File: src/rtl/mem_arbiter.sv
// mem_arbiter
//   Two-port arbiter sharing one backing memory between an instruction-fetch
//   refill port (IF, read-only) and a data-cache port (DC, read/write).
//   One access is in flight at a time: IDLE -> MEM -> DONE -> IDLE.
//   Contention between the two ports is resolved round-robin.
//
// Handshake (all ports): a requester raises *_req with stable operands and
//   holds both until its one-cycle *_done pulse; *_rdata and *_err are valid
//   while *_done=1, and *_rdata holds its last value otherwise. On the memory
//   side mem_req/mem_we/mem_addr/mem_wdata are held stable until the cycle in
//   which mem_ready=1 completes the access (mem_rdata is valid with it).
//
// Ports
//   clk, reset              rising-edge clock, synchronous active-high reset
//   if_req/if_addr          fetch request in; if_done/if_rdata/if_err out
//   dc_req/dc_we/dc_addr/   data request in; dc_done/dc_rdata/dc_err out
//   dc_wdata
//   mem_req/mem_we/         memory request out
//   mem_addr/mem_wdata
//   mem_ready/mem_rdata     memory completion in
//   state_dbg               current FSM state (IDLE=0, MEM=1, DONE=2)
//
// Configuration
//   MEM_ARBITER_TIMEOUT_EN  when defined, an access that waits TIMEOUT MEM
//                           cycles without mem_ready completes with *_err=1
//                           and rdata=0. When undefined, MEM waits forever and
//                           if_err/dc_err are constant 0.
module mem_arbiter #(
  parameter int AW      = 32,
  parameter int DW      = 32,
  parameter int TIMEOUT = 15
) (
  input  logic          clk,
  input  logic          reset,
  input  logic          if_req,
  input  logic [AW-1:0] if_addr,
  output logic          if_done,
  output logic [DW-1:0] if_rdata,
  input  logic          dc_req,
  input  logic          dc_we,
  input  logic [AW-1:0] dc_addr,
  input  logic [DW-1:0] dc_wdata,
  output logic          dc_done,
  output logic [DW-1:0] dc_rdata,
  output logic          mem_req,
  output logic          mem_we,
  output logic [AW-1:0] mem_addr,
  output logic [DW-1:0] mem_wdata,
  input  logic          mem_ready,
  input  logic [DW-1:0] mem_rdata,
  output logic          if_err,
  output logic          dc_err,
  output logic [1:0]    state_dbg
);

  // The wait counter is 4 bits wide, so only 1..15 is meaningful.
  if (TIMEOUT < 1 || TIMEOUT > 15) begin : g_bad_timeout
    $error("mem_arbiter: TIMEOUT must be in 1..15");
  end

  typedef enum logic [1:0] {
    IDLE = 2'd0,
    MEM  = 2'd1,
    DONE = 2'd2
  } state_t;

  localparam logic OWN_IF = 1'b0;
  localparam logic OWN_DC = 1'b1;

  state_t        state, state_next;
  logic          owner, owner_next;
  logic          last_owner, last_owner_next;
  logic          grant_dc;

  logic          mem_req_next, mem_we_next;
  logic [AW-1:0] mem_addr_next;
  logic [DW-1:0] mem_wdata_next;
  logic          if_done_next, dc_done_next;
  logic [DW-1:0] if_rdata_next, dc_rdata_next;

  // Completion helpers shared by the normal and timeout exits of MEM.
  logic          finish;
  logic          finish_err;
  logic [DW-1:0] finish_rdata;

`ifdef MEM_ARBITER_TIMEOUT_EN
  logic [3:0]    wait_cnt, wait_cnt_next;
  logic          if_err_next, dc_err_next;
`endif

  assign state_dbg = state;

  // Round-robin: DC wins if it is the only requester, or if both request
  // and IF was the last one served.
  assign grant_dc = dc_req && (!if_req || (last_owner == OWN_IF));

  always_comb begin
    state_next      = state;
    owner_next      = owner;
    last_owner_next = last_owner;
    mem_req_next    = 1'b0;
    mem_we_next     = mem_we;
    mem_addr_next   = mem_addr;
    mem_wdata_next  = mem_wdata;
    if_done_next    = 1'b0;
    dc_done_next    = 1'b0;
    if_rdata_next   = if_rdata;
    dc_rdata_next   = dc_rdata;
    finish          = 1'b0;
    finish_err      = 1'b0;
    finish_rdata    = '0;
`ifdef MEM_ARBITER_TIMEOUT_EN
    wait_cnt_next   = wait_cnt;
    if_err_next     = 1'b0;
    dc_err_next     = 1'b0;
`endif

    unique case (state)
      IDLE: begin
        if (if_req || dc_req) begin
          owner_next      = grant_dc;
          last_owner_next = grant_dc;
          mem_req_next    = 1'b1;
          mem_we_next     = grant_dc ? dc_we : 1'b0;
          mem_addr_next   = grant_dc ? dc_addr : if_addr;
          mem_wdata_next  = grant_dc ? dc_wdata : '0;
          state_next      = MEM;
`ifdef MEM_ARBITER_TIMEOUT_EN
          wait_cnt_next   = 4'd0;
`endif
        end
      end

      MEM: begin
        mem_req_next = 1'b1;
        if (mem_ready) begin
          finish       = 1'b1;
          finish_rdata = mem_we ? '0 : mem_rdata;
        end
`ifdef MEM_ARBITER_TIMEOUT_EN
        // The cycle that would bring the count to TIMEOUT is the last wait.
        else if (wait_cnt + 4'd1 == 4'(TIMEOUT)) begin
          finish     = 1'b1;
          finish_err = 1'b1;
        end else begin
          wait_cnt_next = wait_cnt + 4'd1;
        end
`endif
      end

      DONE: begin
        state_next = IDLE;
      end

      default: begin
        state_next = IDLE;
      end
    endcase

    if (finish) begin
      state_next   = DONE;
      mem_req_next = 1'b0;
      if (owner == OWN_DC) begin
        dc_done_next  = 1'b1;
        dc_rdata_next = finish_rdata;
      end else begin
        if_done_next  = 1'b1;
        if_rdata_next = finish_rdata;
      end
`ifdef MEM_ARBITER_TIMEOUT_EN
      if_err_next = finish_err && (owner == OWN_IF);
      dc_err_next = finish_err && (owner == OWN_DC);
`endif
    end
  end

  always_ff @(posedge clk) begin
    if (reset) begin
      state      <= IDLE;
      owner      <= OWN_IF;
      last_owner <= OWN_IF;
      mem_req    <= 1'b0;
      mem_we     <= 1'b0;
      mem_addr   <= '0;
      mem_wdata  <= '0;
      if_done    <= 1'b0;
      dc_done    <= 1'b0;
      if_rdata   <= '0;
      dc_rdata   <= '0;
    end else begin
      state      <= state_next;
      owner      <= owner_next;
      last_owner <= last_owner_next;
      mem_req    <= mem_req_next;
      mem_we     <= mem_we_next;
      mem_addr   <= mem_addr_next;
      mem_wdata  <= mem_wdata_next;
      if_done    <= if_done_next;
      dc_done    <= dc_done_next;
      if_rdata   <= if_rdata_next;
      dc_rdata   <= dc_rdata_next;
    end
  end

`ifdef MEM_ARBITER_TIMEOUT_EN
  always_ff @(posedge clk) begin
    if (reset) begin
      wait_cnt <= 4'd0;
      if_err   <= 1'b0;
      dc_err   <= 1'b0;
    end else begin
      wait_cnt <= wait_cnt_next;
      if_err   <= if_err_next;
      dc_err   <= dc_err_next;
    end
  end

  // finish_err only matters when the timeout path exists.
`else
  assign if_err = 1'b0;
  assign dc_err = 1'b0;

  logic unused_finish_err;
  assign unused_finish_err = finish_err;
`endif

endmodule

File: config.mk
export PLATFORM = ihp-sg13g2
export DESIGN_NAME = mem_arbiter
export DESIGN_NICKNAME = d
export VERILOG_FILES = /design/src/rtl/mem_arbiter.sv
export SDC_FILE = /design/constraint.sdc
export NUM_CORES = 1
export LEC_CHECK = 0
export ABC_AREA = 1
export BUFFER_PORTS_ARGS = -buffer_cell sg13g2_buf_2
export CAP_MARGIN = 10
export CORE_MARGIN = 35
export CORE_UTILIZATION = 57
export CTS_CLUSTER_DIAMETER = 100
export DETAILED_ROUTE_END_ITERATION = 12
export PLACE_DENSITY = 0.87
export SETUP_SLACK_MARGIN = 0.4
export SLEW_MARGIN = 0
export SYNTH_ARGS = -nofsm -noshare
export SYNTH_HDL_FRONTEND = slang
export SYNTH_SLANG_ARGS = --single-unit
File: constraint.sdc
create_clock -name clk -period 1.8 [get_ports clk]
set_clock_uncertainty 0.2 [all_clocks]
set_input_delay 0.27 -clock clk [delete_from_list [all_inputs] [get_ports clk]]
set_output_delay 0.27 -clock clk [all_outputs]
set_load 0.01 [all_outputs]
[Word level (Yosys, flattened, before mapping)]
Index checks and enable logic that the tools add are counted.
Cells by class
  equality and inequality tests: 4
  bitwise operators: 3
  muxes and demuxes: 15
  reductions and logical operators: 12
Operators with widths (number)
  32-bit 2-to-1 mux: 5
  2-bit AND reduction: 5
  1-bit 2-to-1 mux: 6
  2-bit 2-to-1 mux: 2
  2-bit != test (second input constant): 2
  2-bit one-hot mux with 2 select lines: 1
  2-bit OR reduction: 2
  3-bit != test (second input constant): 1
  1-bit NOT: 3
  2-bit by 1-bit == test with 1-bit output (second input constant): 1
  2-bit zero test: 1
  1-bit logical OR: 2
  1-bit one-hot mux with 2 select lines: 1
  1-bit logical AND: 1
  1-bit zero test: 1
Word-level totals
  output and inout port bits: 136
  register bits after elaboration: 135
  word-level logic and storage cells: 45
  input bits: 134

[Depth between registers and ports, before layout]
Gate-level depths: netlist (run 1).
  word-level depth: 4
  depth in mapped cells: 10
  gate-level depth less buffers: 7

[Worst setup path after synthesis (run 1)]
Ideal clock, no wire load.
  kind: input-to-reg
  start point: input port dc_req
  end point: register mem_wdata[21]
  data arrival time: 0.844 ns
  path slack: 0.629 ns
  data required time: 1.473 ns
  stages: 10
  library setup time: 0.127 ns
  path buffers: 4
  cell sequence: buf_8 inv_4 nand2_2 nand2_2 buf_8 buf_16 buf_16 nand2_2 nor2b_2 nor2_2
On the way
  cells in the longest elaborated chain, start to end: 2
  elaborated cells between the ends (all ways): 4
  classes of those cells: mux (1); reduce/logical (3)
Ends and longest elaborated chain
  start, declared: line 39  | input logic dc_req,
  1-bit logical AND / 1-bit logical OR (equally long branches): line 95, 120
  32-bit 2-to-1 mux / 2-bit AND reduction (equally long branches)
  end signal, assigned: line 197  | mem_wdata <= mem_wdata_next;
  end, declared: line 48  | output logic [DW-1:0] mem_wdata,
Parallel ways exist; a longest one is shown, timed or not.
A chain may end at the register's enable or synchronous reset.

[Worst setup path in the final report (run 1)]
  start point: register state[0], in the netlist state_dbg[0]
  end point: register dc_rdata[8]
On the way
  cells in the longest elaborated chain, start to end: 3
  elaborated cells between the ends (all ways): 4
  classes of those cells: eq/ne (1); mux (2); reduce/logical (1)
Ends and longest elaborated chain
  start, declared: line 70  | state_t state, state_next;
  start signal, assigned: line 191  | state <= state_next;
  2-bit by 1-bit == test with 1-bit output *: line 118  | unique case (state)
  1-bit 2-to-1 mux: line 118
  2-bit AND reduction (no source line)
  end signal, assigned: line 201  | dc_rdata <= dc_rdata_next;
  end, declared: line 44  | output logic [DW-1:0] dc_rdata,
Mark *: on every way between the ends. The rest lies on a longest branch, timed or not.

==> results of run 1 <==
-- metal layers --
layer	GRT usage, %	up-vias	part of all wire (%)
Metal5	0	-	0.29
Metal4	1.73	31	11
Metal3	17.4	733	39
Metal2	31.2	4310	49
Metal1	-	3910	-
-- report_power, final --
group	internal (mW)	total [mW]	switching [mW]
registers	4.27	4.33	0.0647
clock network	2.64	3.88	1.24
logic	0.589	1.26	0.672
-- metrics by stage --
step	hold slack [ns]	utilization, %	std cells	setup WS [ns]	cell area [sq um]
finish	0.0279	88.0	1475	0.342	20600
global route	0.00949	88.0	1475	0.273	20600
CTS	0.00437	86.8	1465	0.408	20300
detailed placement	0.130	71.3	1282	0.166	16700
global placement	0.138	71.3	1282	0.220	16700
floorplan	0.156	-	982	0.629	14700
-- final timing paths --
check	to	cells past startpoint	slack, ns	from
max	dc_rdata[8]	8	0.34	state_dbg[0]
min	dc_rdata[27]	5	0.03	mem_rdata[27]
max reg2reg	dc_rdata[8]	8	0.34	state_dbg[0]
min reg2reg	if_done	1	0.15	last_owner
-- flip-flops by register name (all words and copies together), names as in the netlist --
| name | flops |
|---|---|
| dc_rdata | 32 |
| if_rdata | 32 |
| mem_addr | 32 |
| mem_wdata | 32 |
| state_dbg | 2 |
| dc_done | 1 |
| if_done | 1 |
| last_owner | 1 |
| mem_req | 1 |
| mem_we | 1 |
-- cell type report --
cell class	instances	area [sq um]	share of cell area, %
Clock inverter	7	38.1	0.185
Tie cell	137	994	4.83
Clock buffer	49	1500	7.31
Timing Repair Buffer	509	5540	26.9
Sequential cell	135	6620	32.2
Multi-Input combinational cell	629	5800	28.2
Inverter	9	78.0	0.379
-- cell usage in the layout, fill, tap and decap left out, types with 32 or more instances in the layout --
cell | netlist | final
a21oi_1 | 67 | 67
buf_1 | 21 | 72
buf_2 | 14 | 294
buf_8 | 24 | 38
dfrbpq_1 | 135 | 134
dlygate4sd3_1 | 0 | 125
nand2_1 | 119 | 119
nand2b_2 | 32 | 32
nand3_1 | 33 | 33
nor2_1 | 96 | 94
nor2_2 | 36 | 38
nor2b_1 | 150 | 150
nor3_1 | 52 | 45
tiehi | 1 | 135
-- critical path, cell delays in order (launching register included) --
cell and delay [ns]:
dfrbpq_1 0.25, nand3_1 0.12, buf_4 0.13, buf_4 0.10, buf_4 0.10, buf_8 0.09, nor3_1 0.14, nor2_1 0.09
nor2b_1 0.10
-- kinds of logic (layout without fill, tap and decap cells) --
family                 count (synthesis)  in the layout  share of synthesized area (%)
other                                  2            137                          0.106
buffers and inverters                 81            574                           9.70
flip-flops                           135            135                           48.3
AO/OA/AOI/OAI                         68             68                           4.50
AND/OR/NAND/NOR                      561            561                           37.4
-- what timing repair did --
item / CTS / global route
resized for setup: 9 / 48
hold endpoints to repair: 112 / 0
hold buffers: 125 / 0
setup endpoints to repair: 60 / 106
setup buffers: 2 / 10
cloned: 0 / 0
pin swaps: 1 / 3
-- synth_stat cells --
| cell type | n | area, sq um |
|---|---|---|
| nand2_2 | 13 | 142 |
| nand2b_2 | 32 | 464 |
| tiehi | 1 | 7.26 |
| inv_4 | 2 | 21.8 |
| nand2b_1 | 1 | 9.07 |
| buf_8 | 24 | 566 |
| inv_1 | 3 | 16.3 |
| nor3_1 | 52 | 472 |
| inv_2 | 3 | 21.8 |
| o21ai_1 | 1 | 9.07 |
| nor2_1 | 96 | 697 |
| tielo | 1 | 7.26 |
| buf_4 | 6 | 87.1 |
| nor2_2 | 36 | 392 |
| nor2b_1 | 150 | 1360 |
| nor2b_2 | 13 | 165 |
| nand2_1 | 119 | 864 |
| nand3_1 | 33 | 299 |
| buf_1 | 21 | 152 |
| dfrbpq_1 | 135 | 6610 |
| buf_2 | 14 | 127 |
| nor3_2 | 16 | 261 |
| inv_8 | 1 | 18.1 |
| buf_16 | 7 | 318 |
| a21oi_1 | 67 | 608 |
==> summary.txt, run 1 <==
Slew at the pin with the worst max-slew slack -> 0.263 ns
P_leak -> 409 nW
MaxCap Viol Count -> 0
1st-pass router iterations -> 5
Worst vdd ir -> 0.00639 V
Setup TNS -> 0 ns
Fraction of layout cells with a size suffix above 1 -> 33.0%
Failing checks -> max-fanout violations
Pin count of the biggest net entering global routing -> 17
Clock Latency Late Sink -> 0.36 ns
Total gr overflow -> 0
Routed wire length -> 53,100 um
CP startpoint kind -> flop
Worst Path Arrival -> 1.49 ns
Vias post-DR -> 8,984
PortBufs -> 267
Vias/cell -> 6.09
Tot GR Track Use -> 12.2%
TritonCTS Buffers -> 49
Slew margin rel. -> 89.5%
First-pass GRT wire length -> 68,600 um
FMAX -> 686 MHz
Core area -> 23,400 sq um
DRC viols -> 0
Io pins -> 270
DRT iter0 DRCs -> 958
DR WL Metal3 -> 20,900 um
FP Rows -> 40
Count of cell types in the netlist -> 25
DR WL Metal4 -> 5980 um
Antenna cells -> 0
Placed wire-length estimate -> 29,400 um
Sequential area share after synthesis -> 48.3%
WL/cell -> 36.0 um
Total power -> 9.48 mW
Critical Path Sink Type -> flop
WL Metal2 -> 26,100 um
Clk slew on worst S/H paths -> 0.03 ns
Number of global-route vias before repair -> 8,301
Status -> complete, but fails checks
Placer Congestion -> 0.613
CTS root buf -> buf_8
CTS sink cnt -> 135
HP Class -> primary input to flop
Final worst path period share -> 81.0%
Final min period -> 1.46 ns
Slew Limit Fails -> 0
Die Height -> 225 um
Finish-stage setup viols -> 0
TritonCTS clock tree -> built
Chip width -> 225 um
Hold Vio Cnt, Final -> 0
Mapped Area -> 13,700 sq um
Synthesized flop and latch total -> 135
Area grow syn2layout -> 50.1%
Final ANT Viol Nets -> 0
Die footprint -> 50,600 sq um
Mean post-synth cell area -> 16.2 sq um
Layout filler cell count -> 630
Initial core utilization -> 58.6%
Crit Path Max Fanout -> 8
N_taps -> 0
Max-fanout violation count -> 1
Synth warn -> 1
Synth Instances -> 847
H-tree Lvls -> 5
Initial antenna violation count -> 0
Setup repair after global routing missed its margin -> yes
Critical path required time -> 1.83 ns
Critical path class -> flop to flop
Longest Clk Path Bufs -> 3
Pwr dens -> 461 nW/um^2
Fin nets -> 1,604
No activity file was read; power rests on OpenSTA's default activity.
==> inputs of run 2 (changes only) <==
--- a/config.mk
+++ b/config.mk
@@ -9,10 +9,10 @@
 export BUFFER_PORTS_ARGS = -buffer_cell sg13g2_buf_2
 export CAP_MARGIN = 10
 export CORE_MARGIN = 35
-export CORE_UTILIZATION = 57
+export CORE_UTILIZATION = 53
 export CTS_CLUSTER_DIAMETER = 100
 export DETAILED_ROUTE_END_ITERATION = 12
-export PLACE_DENSITY = 0.87
+export PLACE_DENSITY = 0.81
 export SETUP_SLACK_MARGIN = 0.4
 export SLEW_MARGIN = 0
 export SYNTH_ARGS = -nofsm -noshare
==> constraint.sdc (replaced) <==
create_clock -name clk -period 1.45 [get_ports clk]
set_clock_uncertainty 0.2 [all_clocks]
set_input_delay 0.2175 -clock clk [delete_from_list [all_inputs] [get_ports clk]]
set_output_delay 0.2175 -clock clk [all_outputs]
set_load 0.01 [all_outputs]
==> run 2 against run 1 <==
Effect of this change:
- synthesized cell count did not move
- the flow now stops in 5_1_grt
- synthesized area unchanged
==> summary.txt, run 2 <==
Status -> stopped before the end
Stopped at -> 5_1_grt
Tool error -> [ERROR DPL-0038] Utilization greater than 100%, impossible to legalize
Synth warn -> 1 (unchanged)
Grt repair worst endpoint -> mem_addr[13]$_SDFFE_PP0P_/D
Placed wire-length estimate -> 30,400 um (+3.4%)
PortBufs -> 267 (unchanged)
Synth Instances -> 847 (unchanged)
Synth area leader -> dfrbpq_1
Simple-gate share of the synthesized area -> 37.4% (unchanged)
CTS sink cnt -> 135 (unchanged)
Chip width -> 231 um (+2.6%)
Top cells by area, synth -> dfrbpq_1, nor2b_1, nand2_1, nor2_1, a21oi_1
Io pins -> 270 (unchanged)
FP Rows -> 41 (+2.5%)
WEP type -> register data pin
Post-synthesis mux area share -> 0% (unchanged)
TritonCTS Buffers -> 49 (unchanged)
Synth top cells by count -> nor2b_1, dfrbpq_1, nand2_1
Xor/xnor share of the synthesized area -> 0% (unchanged)
H-tree Lvls -> 5 (unchanged)
Mapped Area -> 13,700 sq um (unchanged)
Initial core utilization -> 55.1% (-3.5 points)
Die Height -> 231 um (+2.6%)
Mean post-synth cell area -> 16.2 sq um (unchanged)
Synth top area share -> 48.3% (unchanged)
Longest Clk Path Bufs -> 3 (unchanged)
CTS root buf -> buf_8
Primary FF master, synth -> dfrbpq_1
Placer Congestion -> 0.607 (-0.93%)
Count of cell types in the netlist -> 25 (unchanged)
Dominant combinational cell family by area after synthesis -> simple AND/OR/NAND/NOR gates
Pin count of the biggest net entering global routing -> 17
Compound-Gate Fraction of Synth Area -> 4.50% (unchanged)
Most common cell in the netlist -> nor2b_1
Sequential area share after synthesis -> 48.3% (unchanged)
Synthesized flop and latch total -> 135 (unchanged)
run 2: repair_timing:
| item | 4_1_cts |
|---|---|
| setup buffers | 109 |
| hold buffers | 135 |
| endpoints found under the hold margin | 130 |
| setup endpoints to repair | 268 |
| pin swaps | 28 |
| gates resized for setup | 362 |
run 2: logic make-up after synthesis:
logic type	after synthesis
compound gates	68
buf+inv	81
flops	135
other cells	2
simple gates	561
run 2: through the flow:
stage	area [sq um]	setup slack (ns)	std cells
2_1_floorplan	14700	0.342	982
3_3_place_gp	16800	0.116	1288
3_5_place_dp	16800	0.0682	1288
4_1_cts	24100	0.218	1588
==> inputs of run 3 (changes only) <==
--- a/config.mk
+++ b/config.mk
@@ -9,11 +9,9 @@
 export BUFFER_PORTS_ARGS = -buffer_cell sg13g2_buf_2
 export CAP_MARGIN = 10
 export CORE_MARGIN = 35
-export CORE_UTILIZATION = 53
-export CTS_CLUSTER_DIAMETER = 100
+export CORE_UTILIZATION = 40
 export DETAILED_ROUTE_END_ITERATION = 12
-export PLACE_DENSITY = 0.81
-export SETUP_SLACK_MARGIN = 0.4
+export PLACE_DENSITY_LB_ADDON = 0.15
 export SLEW_MARGIN = 0
 export SYNTH_ARGS = -nofsm -noshare
 export SYNTH_HDL_FRONTEND = slang
==> run 3 against run 2 <==
Effect of this change:
- the flow now finishes, with violations (max-fanout violations)
==> summary.txt, run 3 (synthesis gave the netlist of run 1 again) <==
Status -> complete, but fails checks
Failing checks -> max-fanout violations
Commonest non-fill, non-tap cell in the layout -> buf_2
Vias post-DR -> 7,325
Worst vdd ir -> 0.00895 V
R2R setup slack -> 0.08 ns
Finish-stage setup viols -> 0
P_leak -> 980 nW
Register Area -> 6620 sq um
Critical path required time -> 1.49 ns
Slew Limit Fails -> 0
Design area -> 20,600 sq um
Initial core utilization -> 40.9% (-14 points)
Antenna cells -> 0
Most frequent cells in the layout -> buf_2, nor2b_1, tiehi
Fin nets -> 1,609
Slew margin rel. -> 91.5%
DP Area -> 16,800 sq um (+0.16%)
Core area -> 33,500 sq um
NetSw -> 2.13 mW
FF-to-FF Start -> state_dbg[1]
Pin count of the biggest net entering global routing -> 17
HP Class -> primary input to flop
Worst Path Arrival -> 1.43 ns
Longest Clk Path Bufs -> 3 (unchanged)
Max-fanout violation count -> 1
CP Capture Point -> mem_wdata[10]
Cell mode on critical path -> nand2_2
MaxCap Viol Count -> 0
WL/cell -> 27.5 um
Critical R2R Capture -> dc_rdata[2]
Area grow syn2layout -> 50.3%
Vias/cell -> 4.95
DRC viols -> 0
PortBufs -> 267 (unchanged)
Area taken by multi-input logic gates -> 5760 sq um
CTS root buf -> buf_8
Sequential share of power -> 46.9%
Fraction of layout cells with a size suffix above 1 -> 31.4%
TritonCTS Buffers -> 49 (unchanged)
Slowest cell delay on critical path -> 0.36 ns
Hold_ws -> 0.0593 ns
Total power -> 11.4 mW
Hold Vio Cnt, Final -> 0
Gate power share -> 12.5%
FF-to-FF path depth -> 9
TritonCTS clock tree -> built
Placer Congestion -> 0.596 (-1.9%)
N_taps -> 0
Critical Path Sink Type -> flop
Setup repair after global routing missed its margin -> no
Crit Path Max Fanout -> 8
FMAX -> 724 MHz
Final ANT Viol Nets -> 0
FP Rows -> 48 (+17%)
Die footprint -> 65,100 sq um
Chip width -> 255 um (+11%)
Number of global-route vias before repair -> 7,821
Setup TNS -> 0 ns
CTS sink cnt -> 135 (unchanged)
Total gr overflow -> 0
Final worst path period share -> 95.3%
CP Cell Sequence -> dlygate4sd3_1, buf_2, inv_4, nand2_2, nand2_2, buf_4, buf_1, nand2_1, nor2b_1, nor2_1
H-tree Lvls -> 5 (unchanged)
Final min period -> 1.38 ns
Die Height -> 255 um (+11%)
Io pins -> 270 (unchanged)
Routed wire length -> 40,800 um
Layout filler cell count -> 1,734
First-pass GRT wire length -> 59,300 um
Clock Latency Late Sink -> 0.37 ns
Placed wire-length estimate -> 30,400 um (-0.23%)
DRT iter0 DRCs -> 447
CP startpoint kind -> primary input
Initial antenna violation count -> 0
Clk slew on worst S/H paths -> 0.02 ns
Slowest-stage cell, CP -> dlygate4sd3_1
CP startpoint -> dc_req
Slew at the pin with the worst max-slew slack -> 0.212 ns
Int Pwr -> 9.31 mW
Pwr dens -> 556 nW/um^2
1st-pass router iterations -> 4
Switch share -> 18.6%
Tot GR Track Use -> 8.14%
Critical path class -> primary input to flop
Power share of the clock group -> 40.6%
==> run 3: power by group through the flow <==
stage,clock [mW],combinational [mW],sequential [mW]
6_report,4.65,1.43,5.37
5_1_grt,4.91,1.56,5.38
4_1_cts,4.72,1.40,5.37
3_5_place_dp,0,1.17,5.41
3_3_place_gp,0,1.17,5.40
2_1_floorplan,0,0.808,5.43
==> run 3: worst min-delay path by stage <==
| stage | to | start | cells after the start | slack [ns] |
|---|---|---|---|---|
| floorplan | mem_addr[25] | dc_addr[25] | 2 | 0.13 |
| global route | if_rdata[31] | mem_ready | 6 | 0.05 |
| global placement | dc_rdata[9] | dc_rdata[9] | 3 | 0.15 |
| detailed placement | if_rdata[24] | if_rdata[24] | 3 | 0.15 |
| finish | if_rdata[31] | mem_ready | 6 | 0.06 |
| CTS | if_rdata[31] | mem_ready | 6 | 0.04 |
==> run 3: cell type report <==
type | count | area share (%)
sequential | 135 | 32.1
multi-input combinational | 629 | 28.0
timing repair buffer | 514 | 27.2
clock buffer | 49 | 7.31
tie | 137 | 4.83
inverter | 9 | 0.379
clock inverter | 7 | 0.185
==> run 3: per-layer routing <==
layer   vias up  part of all wire (%)  GRT usage (%)  wire, um
Metal5        -                0.0098              0         4
Metal4        2                   1.7          0.131       704
Metal3      132                    46           13.5     18900
Metal2     3279                    52           19.6     21100
Metal1     3912                     -              -         -
==> run 3: what timing repair did <==
| action | in CTS | in global routing |
|---|---|---|
| gates resized for setup | 0 | 6 |
| hold endpoints to repair | 130 | 0 |
| setup endpoints to repair | 0 | 21 |
| setup buffers | 0 | 2 |
| hold buffers | 133 | 0 |
==> run 3: worst max-delay path, delay by kind of cell <==
family / cells / cell delay, ns
buffers and inverters: 5 / 0.81
AND/OR/NAND/NOR: 5 / 0.38
==> run 3: stage by stage <==
stage	util (%)	cells	setup WS, ns
floorplan	-	982	0.332
global placement	50.1	1289	0.0655
detailed placement	50.1	1289	0.0391
CTS	61.2	1478	0.0291
global route	61.4	1480	0.000964
finish	61.4	1480	0.0678
